**src/rtl/alarm_annunciator_pkg.sv**
```systemverilog
// Shared definitions for the alarm annunciator: state encoding, source bit
// positions, default timing parameters and a counter width helper.
package alarm_annunciator_pkg;

  typedef enum logic [1:0] {
    ST_NORMAL = 2'd0,
    ST_ALERT  = 2'd1,
    ST_ACKED  = 2'd2
  } ann_state_e;

  localparam int NUM_SRC  = 4;
  localparam int SRC_VENT = 0;
  localparam int SRC_TEMP = 1;
  localparam int SRC_SC   = 2;
  localparam int SRC_REA  = 3;

  localparam int DEF_SIREN_ON  = 4;
  localparam int DEF_SIREN_OFF = 4;
  localparam int DEF_RESOUND   = 64;

  // A counter must always be at least one bit wide, even for a range of 1.
  function automatic int cnt_width(input int range);
    return (range > 1) ? $clog2(range) : 1;
  endfunction

endpackage

```
**src/rtl/alarm_annunciator_phase_gen.sv**
```systemverilog
// Siren/flash phase generator: a wrapping counter whose phase is high for the
// first SIREN_ON counts of every SIREN_ON+SIREN_OFF period.
module annunciator_phase_gen
  import alarm_annunciator_pkg::*;
#(
  parameter int SIREN_ON  = DEF_SIREN_ON,
  parameter int SIREN_OFF = DEF_SIREN_OFF
) (
  input  logic CLOCK,
  input  logic reset,
  input  logic clear,
  input  logic enable,
  output logic phase
);

  localparam int PERIOD = SIREN_ON + SIREN_OFF;
  localparam int CW     = cnt_width(PERIOD);
  localparam logic [CW-1:0] LAST = CW'(PERIOD - 1);

  logic [CW-1:0] count_q, count_d;

  // Clear wins over enable so every entry into ALERT restarts at phase 0.
  always_comb begin
    count_d = count_q;
    if (clear) begin
      count_d = '0;
    end else if (enable) begin
      count_d = (count_q == LAST) ? '0 : count_q + CW'(1);
    end
  end

  always_ff @(posedge CLOCK) begin
    if (reset) begin
      count_q <= '0;
    end else begin
      count_q <= count_d;
    end
  end

  assign phase = (32'(count_q) < SIREN_ON);

endmodule

```
**src/rtl/alarm_annunciator.sv**
```systemverilog
// Four-source alarm annunciator: latches new alarms, pulses a siren and
// flashes lamps until acknowledged, and re-sounds alarms left standing too long.
module alarm_annunciator
  import alarm_annunciator_pkg::*;
#(
  parameter int SIREN_ON  = DEF_SIREN_ON,
  parameter int SIREN_OFF = DEF_SIREN_OFF,
  parameter int RESOUND   = DEF_RESOUND
) (
  input  logic                 CLOCK,
  input  logic                 reset,
  input  logic [NUM_SRC-1:0]   alarm_in,
  input  logic                 ack,
  input  logic                 test,
  output logic                 alarmeSonoro,
  output logic [NUM_SRC-1:0]   lamp,
  output logic [NUM_SRC-1:0]   first_out,
  output logic [1:0]           state
);

  localparam int RW = cnt_width(RESOUND);
  localparam logic [RW-1:0] RES_LAST = RW'(RESOUND - 1);

  ann_state_e         state_q, state_d;
  logic [NUM_SRC-1:0] prev_q, prev_d;
  logic [NUM_SRC-1:0] unacked_q, unacked_d;
  logic [NUM_SRC-1:0] first_out_q, first_out_d;
  logic [RW-1:0]      resound_q, resound_d;

  logic [NUM_SRC-1:0] rise;
  logic               any_rise;
  logic               any_active;
  logic               phase;
  logic               flash;
  logic               alert_entry;

  assign rise       = alarm_in & ~prev_q;
  assign any_rise   = |rise;
  assign any_active = |alarm_in;

  // Next-state logic; a new rise always takes priority over an acknowledge.
  always_comb begin
    state_d     = state_q;
    prev_d      = alarm_in;
    unacked_d   = unacked_q | rise;
    first_out_d = first_out_q;
    resound_d   = resound_q;

    case (state_q)
      ST_NORMAL: begin
        if (any_rise) begin
          state_d     = ST_ALERT;
          first_out_d = rise;
        end
      end
      ST_ALERT: begin
        if (ack) begin
          unacked_d = rise;
          if (!any_rise) begin
            state_d = any_active ? ST_ACKED : ST_NORMAL;
          end
        end
      end
      ST_ACKED: begin
        if (any_rise) begin
          state_d = ST_ALERT;
        end else if (!any_active) begin
          state_d = ST_NORMAL;
        end else if (resound_q == RES_LAST) begin
          state_d   = ST_ALERT;
          unacked_d = alarm_in;
        end
      end
      default: begin
        state_d = ST_NORMAL;
      end
    endcase

    if (state_d == ST_NORMAL) begin
      first_out_d = '0;
    end

    if (state_d == ST_ACKED) begin
      if (state_q != ST_ACKED) begin
        resound_d = '0;
      end else begin
        resound_d = (resound_q == RES_LAST) ? '0 : resound_q + RW'(1);
      end
    end
  end

  always_ff @(posedge CLOCK) begin
    if (reset) begin
      state_q     <= ST_NORMAL;
      prev_q      <= '0;
      unacked_q   <= '0;
      first_out_q <= '0;
      resound_q   <= '0;
    end else begin
      state_q     <= state_d;
      prev_q      <= prev_d;
      unacked_q   <= unacked_d;
      first_out_q <= first_out_d;
      resound_q   <= resound_d;
    end
  end

  assign alert_entry = (state_d == ST_ALERT) && (state_q != ST_ALERT);

  annunciator_phase_gen #(
    .SIREN_ON  (SIREN_ON),
    .SIREN_OFF (SIREN_OFF)
  ) u_phase_gen (
    .CLOCK  (CLOCK),
    .reset  (reset),
    .clear  (alert_entry),
    .enable (state_d == ST_ALERT),
    .phase  (phase)
  );

  // Siren and flashing lamps are decoded purely from registered state.
  assign flash        = (state_q == ST_ALERT) && phase;
  assign alarmeSonoro = flash;
  assign lamp         = test ? '1
                             : ((unacked_q & {NUM_SRC{flash}}) | (~unacked_q & prev_q));
  assign first_out    = first_out_q;
  assign state        = state_q;

endmodule

```
**config.mk**
```make
export PLATFORM = ihp-sg13g2
export DESIGN_NAME = alarm_annunciator
export DESIGN_NICKNAME = d
export VERILOG_FILES = /design/src/rtl/alarm_annunciator_pkg.sv /design/src/rtl/alarm_annunciator_phase_gen.sv /design/src/rtl/alarm_annunciator.sv
export SDC_FILE = /design/constraint.sdc
export NUM_CORES = 1
export LEC_CHECK = 0
export ABC_CLOCK_PERIOD_IN_PS = 2600
export BUFFER_PORTS_ARGS = -buffer_cell sg13g2_buf_2
export CORE_AREA = 24 24 88 91
export CTS_CLUSTER_DIAMETER = 100
export CTS_CLUSTER_SIZE = 4
export DETAILED_ROUTE_END_ITERATION = 10
export DIE_AREA = 0 0 112 115
export PLACE_DENSITY = 0.83
export SETUP_SLACK_MARGIN = 0.05
export SYNTH_ARGS = -nofsm -noshare
export SYNTH_HDL_FRONTEND = slang
export SYNTH_SLANG_ARGS = --single-unit
```
**constraint.sdc**
```tcl
create_clock -name CLOCK -period 2.6 [get_ports CLOCK]
set_input_delay 0.13 -clock CLOCK [delete_from_list [all_inputs] [get_ports CLOCK]]
set_output_delay 0.13 -clock CLOCK [all_outputs]
set_load 0.02 [all_outputs]
```
**ihp-sg13g2_excerpts/config.mk**
```make
# Some lines of ihp-sg13g2/config.mk
# The design's config.mk overrides what is set with ?=.
export DONT_USE_CELLS += \
sg13g2_lgcp_1 \
sg13g2_sighold \
sg13g2_slgcp_1 \
sg13g2_dfrbp_2
export CORE_MARGIN ?= 17.5
export PLACE_DENSITY ?= 0.65
export MIN_ROUTING_LAYER    ?= Metal2
export MAX_ROUTING_LAYER    ?= Metal5
```
**ihp-sg13g2_excerpts/tech.lef**
```lef
# Some lines of ihp-sg13g2/lef/sg13g2_tech.lef
LAYER Metal2
  TYPE ROUTING ;
  DIRECTION VERTICAL ;
  PITCH 0.48 ;
  WIDTH 0.20 ;
END Metal2
LAYER Metal3
  TYPE ROUTING ;
  DIRECTION HORIZONTAL ;
  PITCH 0.42 ;
  WIDTH 0.20 ;
END Metal3
LAYER Metal4
  TYPE ROUTING ;
  DIRECTION VERTICAL ;
  PITCH 0.48 ;
  WIDTH 0.20 ;
END Metal4
LAYER Metal5
  TYPE ROUTING ;
  DIRECTION HORIZONTAL ;
  PITCH 0.42 ;
  WIDTH 0.20 ;
END Metal5
# Some lines of ihp-sg13g2/lef/sg13g2_stdcell.lef
SITE CoreSite
  CLASS CORE ;
  SIZE 0.48 BY 3.78 ;
END CoreSite
```
**ihp-sg13g2_excerpts/setRC.tcl**
```tcl
# Some lines of ihp-sg13g2/setRC.tcl
# kohm/um and pF/um, for estimates until the routed wires are extracted.
set_layer_rc -layer Metal2 -resistance 2.53519E-03 -capacitance 1.69121E-04
set_layer_rc -layer Metal3 -resistance 1.54329E-03 -capacitance 1.82832E-04
set_layer_rc -layer Metal4 -resistance 6.31424E-04 -capacitance 1.66454E-04
set_layer_rc -layer Metal5 -resistance 6.84051E-04 -capacitance 8.57431E-05
set_wire_rc -signal -resistance 2.07259E-03 -capacitance 1.73072E-04
set_wire_rc -clock -resistance 2.48603E-03 -capacitance 1.44812E-04
```
**ihp-sg13g2_excerpts/cells.lib**
```liberty
/* An excerpt, not the whole library; the values are those that the flow read. It holds, for a
   selection of cell families, the type with the most instances after synthesis of the first run. It
   also covers part of the worst setup path after layout of the first run. Some of that path's arcs
   have their delay table, with only the index points near the path's slews and loads. Everything
   else is left out. */
/* ihp-sg13g2/lib/sg13g2_stdcell_typ_1p20V_25C.lib */
library (sg13g2_stdcell_typ_1p20V_25C) {
  delay_model : table_lookup;
  capacitive_load_unit (1,pf);
  leakage_power_unit : "1pW";
  time_unit : "1ns";
  voltage_unit : "1V";
  nom_temperature : 25;
  nom_voltage : 1.2;
  operating_conditions (sg13g2_stdcell_typ_1p20V_25C) {
    process : 1;
    temperature : 25;
    voltage : 1.2;
  }
  lu_table_template (TIMING_DELAY_7x7ds1) {
    variable_1 : input_net_transition;
    variable_2 : total_output_net_capacitance;
  }
  cell (sg13g2_a21oi_1) {
    area : 9.072;
    cell_leakage_power : 114.477;
    pin (Y) {
      direction : "output";
      function : "!((A1*A2)+B1)";
      max_capacitance : 0.3;
      timing () {
        related_pin : "A1";
        timing_sense : negative_unate;
        timing_type : combinational;
        cell_rise (TIMING_DELAY_7x7ds1) {
          index_1 ("0.0966, 0.174");
          index_2 ("0.001, 0.0234, 0.039");
          values ( \
            "0.0726478, 0.211162, 0.301619", \
            "0.0867366, 0.238452, 0.33006" \
          );
        }
      }
      timing () {
        related_pin : "A2";
        timing_sense : negative_unate;
        timing_type : combinational;
        cell_rise (TIMING_DELAY_7x7ds1) {
          index_1 ("0.0186, 0.0966");
          index_2 ("0.001, 0.0234");
          values ( \
            "0.0549455, 0.186451", \
            "0.0831245, 0.219637" \
          );
        }
      }
    }
    pin (A1) {
      direction : "input";
      capacitance : 0.00301392;
    }
    pin (A2) {
      direction : "input";
      capacitance : 0.00304949;
    }
    pin (B1) {
      direction : "input";
      capacitance : 0.00287829;
    }
  }
  cell (sg13g2_buf_1) {
    area : 7.2576;
    pin (X) {
      direction : "output";
      function : "A";
      max_capacitance : 0.3;
      timing () {
        related_pin : "A";
        timing_sense : positive_unate;
        timing_type : combinational;
        cell_fall (TIMING_DELAY_7x7ds1) {
          index_1 ("0.0186, 0.0966, 0.174");
          index_2 ("0.0234, 0.039, 0.0648");
          values ( \
            "0.107891, 0.142774, 0.200168", \
            "0.142136, 0.177085, 0.234525", \
            "0.163464, 0.198522, 0.256115" \
          );
        }
      }
    }
    pin (A) {
      direction : "input";
      capacitance : 0.00226339;
    }
  }
  cell (sg13g2_dfrbpq_1) {
    area : 48.9888;
    cell_leakage_power : 510.516;
    pin (Q) {
      direction : "output";
      function : "IQ";
      max_capacitance : 0.3;
      timing () {
        related_pin : "CLK";
        timing_sense : non_unate;
        timing_type : rising_edge;
        cell_fall (TIMING_DELAY_7x7ds1) {
          index_1 ("0.0186, 0.0966");
          index_2 ("0.0234, 0.039");
          values ( \
            "0.209118, 0.243731", \
            "0.246853, 0.281603" \
          );
        }
      }
    }
    pin (CLK) {
      direction : "input";
      capacitance : 0.00276968;
    }
    pin (D) {
      direction : "input";
      capacitance : 0.00141962;
    }
    pin (RESET_B) {
      direction : "input";
      capacitance : 0.00508666;
    }
    ff (IQ,IQN) {
      clear : "RESET_B'";
      clocked_on : "CLK";
      next_state : "D";
    }
  }
  cell (sg13g2_inv_1) {
    area : 5.4432;
    cell_leakage_power : 63.0032;
    pin (Y) {
      direction : "output";
      function : "!(A)";
      max_capacitance : 0.3;
    }
    pin (A) {
      direction : "input";
      capacitance : 0.00286745;
    }
  }
  cell (sg13g2_nand2b_1) {
    area : 9.072;
    cell_leakage_power : 128.618;
    pin (Y) {
      direction : "output";
      function : "!(!A_N*B)";
      max_capacitance : 0.3;
    }
    pin (A_N) {
      direction : "input";
      capacitance : 0.00224218;
    }
    pin (B) {
      direction : "input";
      capacitance : 0.00302537;
    }
  }
  cell (sg13g2_nand2b_2) {
    area : 14.5152;
    pin (Y) {
      direction : "output";
      function : "!(!A_N*B)";
      max_capacitance : 0.6;
      timing () {
        related_pin : "A_N";
        timing_sense : positive_unate;
        timing_type : combinational;
        cell_fall (TIMING_DELAY_7x7ds1) {
          index_1 ("0.0186, 0.0966");
          index_2 ("0.001, 0.0468, 0.078");
          values ( \
            "0.0842136, 0.188233, 0.254974", \
            "0.122387, 0.226631, 0.293458" \
          );
        }
      }
    }
    pin (A_N) {
      direction : "input";
      capacitance : 0.00219968;
    }
    pin (B) {
      direction : "input";
      capacitance : 0.00561566;
    }
  }
  cell (sg13g2_nand3_1) {
    area : 9.072;
    pin (Y) {
      direction : "output";
      function : "!(A*B*C)";
      max_capacitance : 0.3;
      timing () {
        related_pin : "C";
        timing_sense : negative_unate;
        timing_type : combinational;
        cell_fall (TIMING_DELAY_7x7ds1) {
          index_1 ("0.0186, 0.0966");
          index_2 ("0.001, 0.0234, 0.039");
          values ( \
            "0.0571511, 0.192513, 0.285443", \
            "0.0828929, 0.223763, 0.317191" \
          );
        }
      }
    }
    pin (A) {
      direction : "input";
      capacitance : 0.00287977;
    }
    pin (B) {
      direction : "input";
      capacitance : 0.00300949;
    }
    pin (C) {
      direction : "input";
      capacitance : 0.00297917;
    }
  }
  cell (sg13g2_or4_1) {
    area : 14.5152;
    pin (X) {
      direction : "output";
      function : "(A+B+C+D)";
      max_capacitance : 0.3;
      timing () {
        related_pin : "D";
        timing_sense : positive_unate;
        timing_type : combinational;
        cell_fall (TIMING_DELAY_7x7ds1) {
          index_1 ("0.0966, 0.174, 0.3294");
          index_2 ("0.001, 0.0234");
          values ( \
            "0.166576, 0.253652", \
            "0.190548, 0.278023", \
            "0.228767, 0.317814" \
          );
        }
      }
    }
    pin (A) {
      direction : "input";
      capacitance : 0.00258785;
    }
    pin (B) {
      direction : "input";
      capacitance : 0.00249715;
    }
    pin (C) {
      direction : "input";
      capacitance : 0.00246439;
    }
    pin (D) {
      direction : "input";
      capacitance : 0.00238229;
    }
  }
}
```
== Word level (Yosys, flattened, before mapping) ==
Cells that the tools add are included.

* Register bits after elaboration: 23
* Bits of input ports: 8
* Output and inout port bits: 11
* Word-level logic and storage cells: 50

* Reductions and logical operators: 9
* Add/sub/neg operators: 2
* Equal/unequal tests: 8
* Multiplexer cells: 17
* Bitwise gates (word level): 7
* Magnitude comparators: 1

{| class="wikitable"
|+ Operators by type and width
! kind !! count
|-
| 2-to-1 mux 4 bit || 5
|-
| 2-to-1 mux 2 bit || 7
|-
| bitwise AND 4 bit || 3
|-
| 2-to-1 mux 6 bit || 2
|-
| inverter 4 bit || 2
|-
| OR 4 bit || 2
|-
| case mux 4 bit (2 select lines) || 1
|-
| OR reduction 4 bit || 2
|-
| adder 6 x 1 -> 6 bit (second input constant) || 1
|-
| == test 6 bit (second input constant) || 1
|-
| case mux 2 bit (3 select lines) || 1
|-
| == test 2 x 1 -> 1 bit (second input constant) || 2
|-
| == test 2 bit (second input constant) || 2
|-
| logical NOT 2 bit || 2
|-
| OR reduction 2 bit || 2
|-
| adder 3 x 1 -> 3 bit (second input constant) || 1
|-
| == test 3 bit (second input constant) || 1
|-
| < comparator 3 bit (second input constant) || 1
|-
| 2-to-1 mux 3 bit || 1
|-
| logical AND 1 bit || 2
|-
| != test 2 x 1 -> 1 bit (second input constant) || 1
|-
| != test 2 bit (second input constant) || 1
|-
| AND reduction 2 bit || 1
|}

== Logic depth before layout (Yosys ltp) ==
Gate-level depths: netlist of the first run.

* Word-level depth: 9
* Gate-level depth with buffers: 7
* Depth with buffers taken out: 5

== Hierarchy ==
From an unflattened synthesis of the first run, not the netlist that was laid out.

* Cells, all modules: 142
* Area, all modules: 2320.6 um2

{| class="wikitable"
|+ Modules (own cells, without submodules)
! module !! cells an instance !! instances !! sequential area each (um2) !! area each (um2)
|-
| alarm_annunciator || 129 || 1 || 979.8 || 2066.6
|-
| annunciator_phase_gen || 13 || 1 || 147.0 || 254.0
|}

== Worst setup path after synthesis of the first run ==
OpenSTA, ideal clock, no wires.

* Kind: register to register
* Start: register state_q[0], in the netlist state[0]
* End: register resound_q[2]
* Data arrival time: 992 ps
* Clock period less this slack: 1119 ps
* Path slack: 1481 ps
* Path buffers: 2
* Stages on the path, launching flop included: 8
* Data required time: 2473 ps
* Setup time: 127 ps
* Path through: dfrbpq_1 > buf_8 > nand3b_1 > a21oi_1 > and3_1 > buf_4 > mux2_1 > a21oi_1

* Cells in the longest elaborated chain, start to end: 5
* Elaborated cells between the ends (all ways): 13
* Classes of those cells: eq/ne (4); mux (8); reduce/logical (1)

{| class="wikitable"
|+ RTL lines
! element !! RTL line !! text
|-
| from (decl) || alarm_annunciator.sv:24 || <nowiki>ann_state_e state_q, state_d;</nowiki>
|-
| from (signal assigned) || alarm_annunciator.sv:100 || <nowiki>state_q <= state_d;</nowiki>
|-
| 2-to-1 mux 2 bit || alarm_annunciator.sv:69 || <nowiki>end else if (resound_q == RES_LAST) begin</nowiki>
|-
| 2-to-1 mux 2 bit || alarm_annunciator.sv:67 || <nowiki>end else if (!any_active) begin</nowiki>
|-
| 2-to-1 mux 2 bit || alarm_annunciator.sv:65 || <nowiki>if (any_rise) begin</nowiki>
|-
| case mux 2 bit (3 select lines) || alarm_annunciator.sv:49 || <nowiki>case (state_q)</nowiki>
|-
| == test 2 bit || alarm_annunciator.sv:83 || <nowiki>if (state_d == ST_ACKED) begin</nowiki>
|-
| to (signal assigned) || alarm_annunciator.sv:104 || <nowiki>resound_q <= resound_d;</nowiki>
|-
| to (decl) || alarm_annunciator.sv:28 || <nowiki>logic [RW-1:0] resound_q, resound_d;</nowiki>
|}

Parallel ways exist; a longest one is shown, timed or not.
A chain may end at the register's enable or synchronous reset.

== Worst setup path in the final report of the first run ==
* Start: register state_q[0], in the netlist state[0]
* End: register resound_q[3]

Same word-level chain as after synthesis.

== Use of the excerpt's cells after synthesis of the first run ==
{| class="wikitable"
|+ Cells by type
! library cell !! count !! area (um2)
|-
| a21oi_1 || 24 || 217.7
|-
| dfrbpq_1 || 23 || 1126.7
|-
| inv_1 || 11 || 59.9
|-
| nand2b_1 || 10 || 90.7
|-
| nand3_1 || 6 || 54.4
|-
| or4_1 || 2 || 29.0
|-
| nand2b_2 || 1 || 14.5
|-
| other types (20) || 72 || 776.6
|-
| all cells || 149 || 2369.6
|}

== Worst setup path after layout of the first run, arc by arc ==
Extracted parasitics: loads include the wires, and delays are computed at the effective capacitance, not at the whole load.

* Kind: register to register
* Launch clock arrival: 0.1966 ns

{| class="wikitable"
|+ Arc by arc
! library cell !! timing arc !! edge in and out !! input wire delay (ns) !! slew at the input (ns) !! fanout !! load capacitance (pF) !! cell delay (ns)
|-
| dfrbpq_1 || CLK -> Q || rise -> fall || 0.0000 || 0.0689 || 6 || 0.0263 || 0.2397
|-
| buf_1 || A -> X || fall -> fall || 0.0006 || 0.0865 || 7 || 0.0247 || 0.1404
|-
| nand2b_2 || A_N -> Y || fall -> fall || 0.0002 || 0.0828 || 7 || 0.0284 || 0.1777
|-
| a21oi_1 || A1 -> Y || fall -> rise || 0.0001 || 0.1152 || 2 || 0.0072 || 0.1150
|-
| nand3_1 || C -> Y || rise -> fall || 0.0000 || 0.0896 || 6 || 0.0275 || 0.2450
|-
| or4_1 || D -> X || fall -> fall || 0.0003 || 0.2467 || 1 || 0.0036 || 0.2185
|-
| a21oi_1 || A2 -> Y || fall -> rise || 0.0000 || 0.0468 || 1 || 0.0028 || 0.0761
|}

* Data arrival time: 1.4103 ns
* Data required time: 2.6762 ns
* Path slack: 1.2659 ns

==> results of run 1 <==
-- layout by cell type, fill, tap and decap left out, types with 6 or more instances in the layout --
| master | instances |
|---|---|
| nor2b_1 | 7 |
| dfrbpq_1 | 23 |
| inv_1 | 12 |
| tiehi | 23 |
| nand3_1 | 6 |
| nor3_1 | 10 |
| nand2b_1 | 10 |
| buf_2 | 23 |
| a21oi_1 | 24 |
| o21ai_1 | 7 |
| nor2_1 | 9 |
-- routing by layer --
layer   routed length [µm]  share of wire (%)  GRT usage (%)
Metal5                   0                  0              0
Metal4                 100                2.5              0
Metal3                1670                 42           6.63
Metal2                2220                 56           12.7
-- logic make-up after synthesis --
kind of cell	count (synthesis)
flip-flops	23
AO/OA/AOI/OAI	35
AND/OR/NAND/NOR	70
buffers and inverters	18
other	1
multiplexers	2
-- power by group --
group	switching (mW)	internal [mW]
sequential	0.00779	0.493
combinational	0.0393	0.0295
clock	0.0685	0.0396
-- path summary, 6_finish.rpt --
| path | startpoint | to | slack, ps | cells past startpoint |
|---|---|---|---|---|
| worst min-delay path | reset | first_out[0] | 110 | 2 |
| worst max register to register | state[0] | resound_q[3] | 1270 | 6 |
| worst min register to register | u_phase_gen.count_q[2] | u_phase_gen.count_q[2] | 320 | 2 |
| worst max-delay path | state[0] | resound_q[3] | 1270 | 6 |
-- registers in the layout (all words and copies together), names as in the netlist --
register / cells
first_out: 4
prev_q: 4
resound_q: 6
u_phase_gen.count_q: 3
unacked_q: 4
state: 2
-- worst register-to-register path, stage by stage (launching register included) --
cell and delay [ps]:
dfrbpq_1 240, buf_1 140, nand2b_2 180, a21oi_1 120, nand3_1 250, or4_1 220, a21oi_1 80
-- cell type report --
cell class              instances  area (µm²)  area share (%)
flip-flops and latches         23        1130            42.6
clock buffers                   5        45.4            1.72
multi-input cells             107        1050            39.6
inverters                      11        59.9            2.26
clock inverters                 1        5.44           0.206
tie cells                      23         167            6.31
repair buffers                 22         192            7.28
-- per-stage QoR --
step / utilization, % / setup WS [ps] / hold WS (ps)
global placement: 63.2 / 1330 / 297
finish: 64.4 / 1270 / 114
detailed placement: 63.2 / 1290 / 303
global route: 64.4 / 1140 / 88.9
CTS: 64.4 / 1270 / 98.8
floorplan: - / 1480 / 225
==> results.json, run 1 <==
{
  "finalCritPeriodShare_pct": 51.3,
  "fin_tns_setup_ps": 0,
  "post_route_cells_drive_above_1_share_pct": 13.0,
  "clock_tree.root_cell": "buf_2",
  "drc": 0,
  "post-synth-top-count-cell": "a21oi_1",
  "vias_in_the_first_global_route": 1098,
  "ys_seq_elements": 23,
  "cpMostUsedCell": "a21oi_1",
  "dr_vias_cell": 5.88,
  "cts-root-to-sink-buffers": 2,
  "port_buf_inserts": 18,
  "ir_worst_vdd_mv": 1.70,
  "yosysSeqAreaShare_pct": 47.5,
  "dieArea_um2": 12900,
  "clock_tree.htree_level_count": 2,
  "fmaxAchievable_ghz": 0.750,
  "drt_pre_antenna_iters": 4,
  "worstSkewPairLatency_ps": 200,
  "nNetsFinal": 201,
  "timing.critical_path.arrival_ps": 1410,
  "synth_compound_area_share_pct": 14.0,
  "drv_fanout": 0,
  "initialDrtViolationCount": 113,
  "final.setup_skew_ps": 8.74,
  "commonest_cells_in_the_synthesized_netlist": "24 x a21oi_1, 23 x dfrbpq_1, 11 x inv_1, 10 x nand2b_1, 10 x nor3_1",
  "synth_warnings": 1,
  "grt_start_max_net_pins": 9,
  "synthTopCellsByArea": "dfrbpq_1 48%, a21oi_1 9.2%, nand2b_1 3.8%",
  "synth_comb_area_leader": "simple AND/OR/NAND/NOR gates",
  "hold_class": "input port to flop",
  "synth_top_cell_by_area": "dfrbpq_1",
  "slew_viol_final": 0,
  "cts_hold_repair.buffers": 0,
  "final-instance-count-excl-fill": 192,
  "post_synth_mux_area_share_pct": 1.53,
  "synthDominantCellAreaShare_pct": 47.5,
  "power.total_uw": 678,
  "cell_area_after_layout_um2": 2640,
  "cpPeakStageDelay_ps": 250,
  "aggregate_routed_wire_length_mm": 3.99,
  "tightestPinTransition_ps": 290,
  "grt_antenna_before_repair": 0,
  "n_antenna_cell": 0,
  "postCtsSetupRepairBufs": 0,
  "post_cts_resize_count": 0,
  "ws_path_type": "flop to flop",
  "slew-limit-headroom_pct": 88.4,
  "mappedNetlistArea_um2": 2370,
  "maxCapViolCount": 0,
  "die_h_um": 115,
  "postSynthAreaPerCell_um2": 15.9,
  "powerDensity_nw_per_um2": 256,
  "num_vias": 1129,
  "cp_cell_sequence": "buf_1 > nand2b_2 > a21oi_1 > nand3_1 > or4_1 > a21oi_1",
  "crit_path_start_kind": "flop",
  "rows": 17,
  "outcome": "finished clean",
  "timing.critical_path.slowest_stage_cell": "nand3_1",
  "clock_transition_at_path_regs_ps": 70,
  "synthXorXnorAreaFrac_pct": 0,
  "cts_tree": "built",
  "finalSetupViolCount": 0,
  "power.static_leakage_nw": 99.1,
  "setup.worst_path.end_class": "flop",
  "rsz0062_at_grt": "no",
  "dominantRegCellSynth": "dfrbpq_1",
  "first_pass_grt_wire_length_mm": 6.58,
  "synth-simple-area-share_pct": 28.6,
  "path_buf_inv": 1,
  "finalCriticalPeriod_ps": 1330,
  "floorplan.initialDensity_pct": 57.8,
  "critical_path.max_fanout": 7,
  "place.detailed.instances": 186,
  "wire_per_inst_um": 20.8,
  "area.growth.synth_to_final_pct": 11.6,
  "num_io_pins": 19,
  "final-hold-violation-count": 0,
  "track_usage_pct": 4.63,
  "syn-instance-count": 149,
  "antenna_left": 0,
  "grt_overflow": 0,
  "num-fill-cells": 226,
  "finalWeightedCongestion": 0.491,
  "nWellTaps": 0,
  "cp_top_family": "simple AND/OR/NAND/NOR gates",
  "dpl.hpwl_mm": 3.26,
  "die_w_um": 112,
  "synth.lib_cells_used.distinct": 27,
  "numClockSinks": 23,
  "critical_path_required_ps": 2680,
  "placedInstanceArea_um2": 2590,
  "core_area_um2": 4100,
  "cts-buffers-inserted": 5
}
No activity file was read; power rests on OpenSTA's default activity.
==> run 2: changes to the inputs <==
--- a/config.mk
+++ b/config.mk
@@ -5,14 +5,15 @@
 export SDC_FILE = /design/constraint.sdc
 export NUM_CORES = 1
 export LEC_CHECK = 0
-export ABC_CLOCK_PERIOD_IN_PS = 2600
+export ABC_AREA = 1
+export ABC_CLOCK_PERIOD_IN_PS = 1300
 export BUFFER_PORTS_ARGS = -buffer_cell sg13g2_buf_2
 export CORE_AREA = 24 24 88 91
 export CTS_CLUSTER_DIAMETER = 100
 export CTS_CLUSTER_SIZE = 4
 export DETAILED_ROUTE_END_ITERATION = 10
 export DIE_AREA = 0 0 112 115
-export PLACE_DENSITY = 0.83
+export PLACE_DENSITY = 0.79
 export SETUP_SLACK_MARGIN = 0.05
 export SYNTH_ARGS = -nofsm -noshare
 export SYNTH_HDL_FRONTEND = slang
==> constraint.sdc (replaced) <==
create_clock -name CLOCK -period 1.3 [get_ports CLOCK]
set_input_delay 0.065 -clock CLOCK [delete_from_list [all_inputs] [get_ports CLOCK]]
set_output_delay 0.065 -clock CLOCK [all_outputs]
set_load 0.02 [all_outputs]
==> results.json, run 2 <==
{
  "outcome": "finished clean",
  "antenna_left": 0,
  "initialDrtViolationCount": 69,
  "hold_class": "input port to flop",
  "cpMostUsedCell": "nand2_2",
  "hold_depth": 3,
  "floorplan.initialDensity_pct": 53.9,
  "ir_worst_vdd_mv": 6.89,
  "synthDominantCellAreaShare_pct": 51.0,
  "cp_top_family": "simple AND/OR/NAND/NOR gates",
  "post_route_cells_drive_above_1_share_pct": 24.1,
  "critical_path_required_ps": 1380,
  "yosysSeqAreaShare_pct": 51.0,
  "num_io_pins": 19,
  "numClockSinks": 23,
  "worstReg2RegEnd": "resound_q[4]",
  "drt_pre_antenna_iters": 4,
  "dpl.hpwl_mm": 3.17,
  "final-seq-area_um2": 1130,
  "port_buf_inserts": 18,
  "fin_tns_setup_ps": 0,
  "nNetsFinal": 208,
  "fmaxAchievable_ghz": 0.863,
  "dr_vias_cell": 5.62,
  "crit_path_start_kind": "flop",
  "drv_fanout": 0,
  "worstSkewPairLatency_ps": 200,
  "powerDensity_nw_per_um2": 529,
  "slew-limit-headroom_pct": 88.5,
  "num_vias": 1119,
  "reg2regPathDepth": 8,
  "commonest_cells_in_the_synthesized_netlist": "25 x nor2_1, 23 x dfrbpq_1, 21 x a21oi_1, 18 x nand2_1, 13 x inv_1",
  "worst_r2r_setup_slack_ps": 140,
  "setup.worst_path.end_class": "flop",
  "postSynthAreaPerCell_um2": 14.5,
  "worstHoldStart": "alarm_in[2]",
  "grt_overflow": 0,
  "clock_transition_at_path_regs_ps": 60,
  "post-synth-top-count-cell": "nor2_1",
  "power.static_leakage_nw": 104,
  "dieArea_um2": 12900,
  "first_pass_grt_wire_length_mm": 6.29,
  "core_area_um2": 4100,
  "ys_seq_elements": 23,
  "largest_reg_flops": 6,
  "die_h_um": 115,
  "maxCapViolCount": 0,
  "area.growth.synth_to_final_pct": 19.0,
  "synth_warnings": 1,
  "cts-root-to-sink-buffers": 2,
  "syn-instance-count": 152,
  "multi_input_comb_area_um2": 973,
  "finalCritPeriodShare_pct": 89.1,
  "place.detailed.instances": 191,
  "final-instance-count-excl-fill": 199,
  "track_usage_pct": 4.56,
  "timing.critical_path.arrival_ps": 1240,
  "final-hold-violation-count": 0,
  "ws_path_type": "flop to flop",
  "path_buf_inv": 2,
  "rr_startpoint": "state[1]",
  "grt_antenna_before_repair": 0,
  "synth_top_cell_by_area": "dfrbpq_1",
  "rsz0062_at_grt": "yes",
  "n_antenna_cell": 0,
  "mappedNetlistArea_um2": 2210,
  "finalSetupViolCount": 0,
  "num-fill-cells": 210,
  "dominantRegCellSynth": "dfrbpq_1",
  "nWellTaps": 0,
  "slew_viol_final": 0,
  "cts-buffers-inserted": 5,
  "tightestPinTransition_ps": 289,
  "finalCriticalPeriod_ps": 1160,
  "critical_path.max_fanout": 8,
  "mostFrequentLayoutCells": "24 x nor2_1, 24 x buf_2, 23 x tiehi",
  "die_w_um": 112,
  "synthTopCellsByArea": "dfrbpq_1 51%, a21oi_1 8.6%, nor2_1 8.2%",
  "clock_tree.root_cell": "buf_2",
  "timing.critical_path.slowest_stage_cell": "dfrbpq_1",
  "worst_hold_path.endpoint": "prev_q[2]",
  "final.setup_skew_ps": 5.78,
  "grt_start_max_net_pins": 9,
  "finalWeightedCongestion": 0.507,
  "clock_tree.htree_level_count": 2,
  "synth.lib_cells_used.distinct": 20,
  "top_register": "resound_q",
  "vias_in_the_first_global_route": 1032,
  "wire_per_inst_um": 19.6,
  "drc": 0,
  "cpPeakStageDelay_ps": 250,
  "cts_tree": "built",
  "aggregate_routed_wire_length_mm": 3.90,
  "rows": 17,
  "cp_cell_sequence": "inv_1 > nor2_1 > nand2_1 > nand2_2 > nand2_2 > o21ai_1 > buf_2 > nor3_1"
}
-- run 2: cell count changes in the layout (fill, tap and decap cells not counted), sizes merged, moves of 3 or more --
cell    delta
a21o       -4
a21oi      -3
buf        -3
inv        +7
nand2     +19
nand2b    -10
nand3      +5
nand4      -4
nor2      +23
nor3       -3
or2        -5
or3        -3
-- run 2: layer usage --
metal	routed length (µm)	part of all wire, %	GRT usage, %
Metal5	0	0	0
Metal4	196	5.0	0.193
Metal3	1680	43	6.57
Metal2	2020	52	12.3
-- run 2: how the worst max path moves through the flow --
stage / endpoint / slack [ps] / cells after the start / start
2_1_floorplan: resound_q[5] / 260 / 7 / state[0]
3_3_place_gp: resound_q[3] / 120 / 7 / state[0]
3_5_place_dp: resound_q[4] / 110 / 7 / state[0]
4_1_cts: lamp[3] / 100 / 5 / state[0]
5_1_grt: resound_q[4] / 40 / 8 / state[1]
6_report: resound_q[4] / 140 / 8 / state[1]
-- run 2: cell families (layout without fill, tap and decap cells) --
group / Yosys count / in the layout / synth area share [%]
and+or+nand+nor: 80 / 80 / 30.5
other: 1 / 23 / 0.328
AOI/OAI and AO/OA: 27 / 27 / 11.1
DFF: 23 / 23 / 51.0
buffers and inverters: 19 / 44 / 5.83
xor gates and xnor gates: 2 / 2 / 1.31
-- run 2: what timing repair did --
item	CTS	global route
setup buffers	0	1
hold endpoints to repair	0	1
endpoints found under the setup margin	0	21
gates resized for setup	0	7
hold buffers	0	1
-- run 2: report_power, final --
part           switching (mW)  internal (mW)
clock network           0.140         0.0792
logic                   0.103         0.0588
registers              0.0183          0.992
total                   0.261           1.13
-- run 2: area by class of cell --
type                       count  area share (%)
clock inverter                 1           0.207
timing repair buffer          20            7.18
sequential                    23            42.9
multi-input combinational    109            37.0
clock buffer                   5            1.73
inverter                      18            4.62
tie                           23            6.35
-- run 2: metrics by stage --
stage / hold slack (ps) / setup slack, ps / power (mW) / utilization [%] / instance area, µm²
after floorplan: 118 / 255 / 1.13 / - / 2370
after global placement: 236 / 121 / 1.18 / 61.6 / 2530
after detailed placement: 240 / 114 / 1.18 / 61.6 / 2530
after CTS: 12.8 / 98.2 / 1.40 / 62.8 / 2580
after global routing: 1.43 / 43.9 / 1.46 / 64.1 / 2630
final: 35.0 / 141 / 1.39 / 64.1 / 2630
-- run 2: worst reg2reg max path, stage by stage (launching register included) --
cell,delay (ps)
dfrbpq_1,250
inv_1,80
nor2_1,120
nand2_1,90
nand2_2,40
nand2_2,120
o21ai_1,170
buf_2,140
nor3_1,40
==> run 3: changes to the inputs <==
--- a/config.mk
+++ b/config.mk
@@ -5,14 +5,14 @@
 export SDC_FILE = /design/constraint.sdc
 export NUM_CORES = 1
 export LEC_CHECK = 0
-export ABC_AREA = 1
-export ABC_CLOCK_PERIOD_IN_PS = 1300
+export ABC_CLOCK_PERIOD_IN_PS = 1200
 export BUFFER_PORTS_ARGS = -buffer_cell sg13g2_buf_2
-export CORE_AREA = 24 24 88 91
+export CORE_AREA = 24 24 90 93
 export CTS_CLUSTER_DIAMETER = 100
 export CTS_CLUSTER_SIZE = 4
 export DETAILED_ROUTE_END_ITERATION = 10
-export DIE_AREA = 0 0 112 115
+export DIE_AREA = 0 0 114 117
+export GPL_TIMING_DRIVEN = 0
 export PLACE_DENSITY = 0.79
 export SETUP_SLACK_MARGIN = 0.05
 export SYNTH_ARGS = -nofsm -noshare
==> constraint.sdc (replaced) <==
create_clock -name CLOCK -period 1.2 [get_ports CLOCK]
set_input_delay 0.06 -clock CLOCK [delete_from_list [all_inputs] [get_ports CLOCK]]
set_output_delay 0.06 -clock CLOCK [all_outputs]
set_load 0.02 [all_outputs]
==> results.json, run 3 (synthesized netlist as in run 1, its figures left out) <==
{
  "outcome": "finished clean",
  "grt_start_max_net_pins": 9,
  "post_route_cells_drive_above_1_share_pct": 28.9,
  "initialDrtViolationCount": 160,
  "clock_tree.htree_level_count": 2,
  "power.static_leakage_nw": 82.1,
  "finalSetupViolCount": 0,
  "largest_reg_flops": 6,
  "tightestPinTransition_ps": 357,
  "num_vias": 1395,
  "ws_path_type": "flop to flop",
  "final_common_cell": "buf_1",
  "maxCapViolCount": 0,
  "final.setup_skew_ps": 12.6,
  "antenna_left": 0,
  "rsz0062_at_grt": "yes",
  "rr_startpoint": "state[1]",
  "dpl.hpwl_mm": 3.34,
  "clock_tree.root_cell": "buf_2",
  "top_register": "resound_q",
  "worst_r2r_setup_slack_ps": 30,
  "reg2regPathDepth": 7,
  "dr_vias_cell": 5.94,
  "slew-limit-headroom_pct": 85.8,
  "nNetsFinal": 244,
  "first_pass_grt_wire_length_mm": 7.83,
  "worstReg2RegEnd": "resound_q[0]",
  "place.detailed.instances": 193,
  "hold_class": "input port to flop",
  "mostFrequentLayoutCells": "35 x buf_1, 23 x tiehi, 20 x buf_2",
  "final-instance-count-excl-fill": 235,
  "dieArea_um2": 13300,
  "critical_path_required_ps": 1290,
  "finalCriticalPeriod_ps": 1170,
  "final-hold-violation-count": 0,
  "floorplan.initialDensity_pct": 56.1,
  "drt_pre_antenna_iters": 4,
  "core_area_um2": 4230,
  "cts_tree": "built",
  "hold_depth": 3,
  "drc": 0,
  "track_usage_pct": 5.29,
  "n_antenna_cell": 0,
  "rows": 17,
  "die_h_um": 117,
  "timing.critical_path.arrival_ps": 1260,
  "area.growth.synth_to_final_pct": 40.0,
  "cts-buffers-inserted": 5,
  "powerDensity_nw_per_um2": 475,
  "vias_in_the_first_global_route": 1241,
  "grt_antenna_before_repair": 0,
  "die_w_um": 114,
  "slew_viol_final": 0,
  "num_io_pins": 19,
  "setup.worst_path.end_class": "flop",
  "aggregate_routed_wire_length_mm": 5.27,
  "finalWeightedCongestion": 0.473,
  "worst_hold_path.endpoint": "prev_q[0]",
  "port_buf_inserts": 18,
  "clock_transition_at_path_regs_ps": 80,
  "cts-root-to-sink-buffers": 2,
  "fmaxAchievable_ghz": 0.857,
  "drv_fanout": 0,
  "worstHoldStart": "alarm_in[0]",
  "ir_worst_vdd_mv": 4.75,
  "power.total_mw": 1.57,
  "finalCritPeriodShare_pct": 97.3,
  "wire_per_inst_um": 22.4,
  "grt_overflow": 0,
  "crit_path_start_kind": "flop",
  "nWellTaps": 0,
  "worstSkewPairLatency_ps": 210,
  "critical_path.max_fanout": 6,
  "numClockSinks": 23,
  "cts_hold_repair.buffers": 0
}
-- run 3: layer usage --
layer   track usage, %  routed length [µm]  vias up
Metal1               -                   -      682
Metal2            14.3                2830      636
Metal3            7.40                2010       77
Metal4           0.138                 429        0
Metal5               0                   0        -
-- run 3: layout make-up --
type	instances	area, µm²
plain buffers	7	147
clock buffers	5	45.4
flip-flops and latches	23	1150
tie cells	23	167
clock inverters	1	5.44
fillers	178	909
repair buffers	58	582
inverters	11	72.6
multi-input cells	107	1150
-- run 3: how the worst max path moves through the flow --
stage / end / slack, ps / from
finish: resound_q[0] / 30 / state[1]
global route: resound_q[0] / -40 / state[1]
CTS: lamp[2] / 30 / state[0]
detailed placement: unacked_q[0] / -180 / state[1]
global placement: first_out[0] / 20 / resound_q[1]
floorplan: resound_q[2] / 80 / state[0]
-- run 3: repair_timing --
action,CTS,global route
pin swaps,16,28
resized for setup,21,30
setup endpoints to repair,24,22
setup buffers,18,22
-- run 3: report_power, final --
part / switching [mW] / internal [mW]
clock: 0.169 / 0.0863
sequential: 0.0164 / 1.07
combinational: 0.115 / 0.117
total: 0.301 / 1.27
-- run 3: critical path, stage by stage, from the launching register on --
cell      delay, ps
dfrbpq_2        220
buf_8            80
nand3b_1        150
a21oi_2         110
and3_1          160
buf_8            90
mux2_1          150
nor2b_2          80
-- run 3: stage by stage --
step	setup TNS (ps)	worst slack (ps)	hold slack (ps)	utilization, %	instance area [µm²]
2_1_floorplan	0	81.5	155	-	2530
5_1_grt	-95.4	-38.2	3.87	78.5	3320
4_1_cts	0	30.4	21.7	71.9	3040
3_3_place_gp	0	15.7	236	63.7	2690
3_5_place_dp	-2210	-185	241	64.4	2720
6_report	0	32.7	22.0	78.5	3320
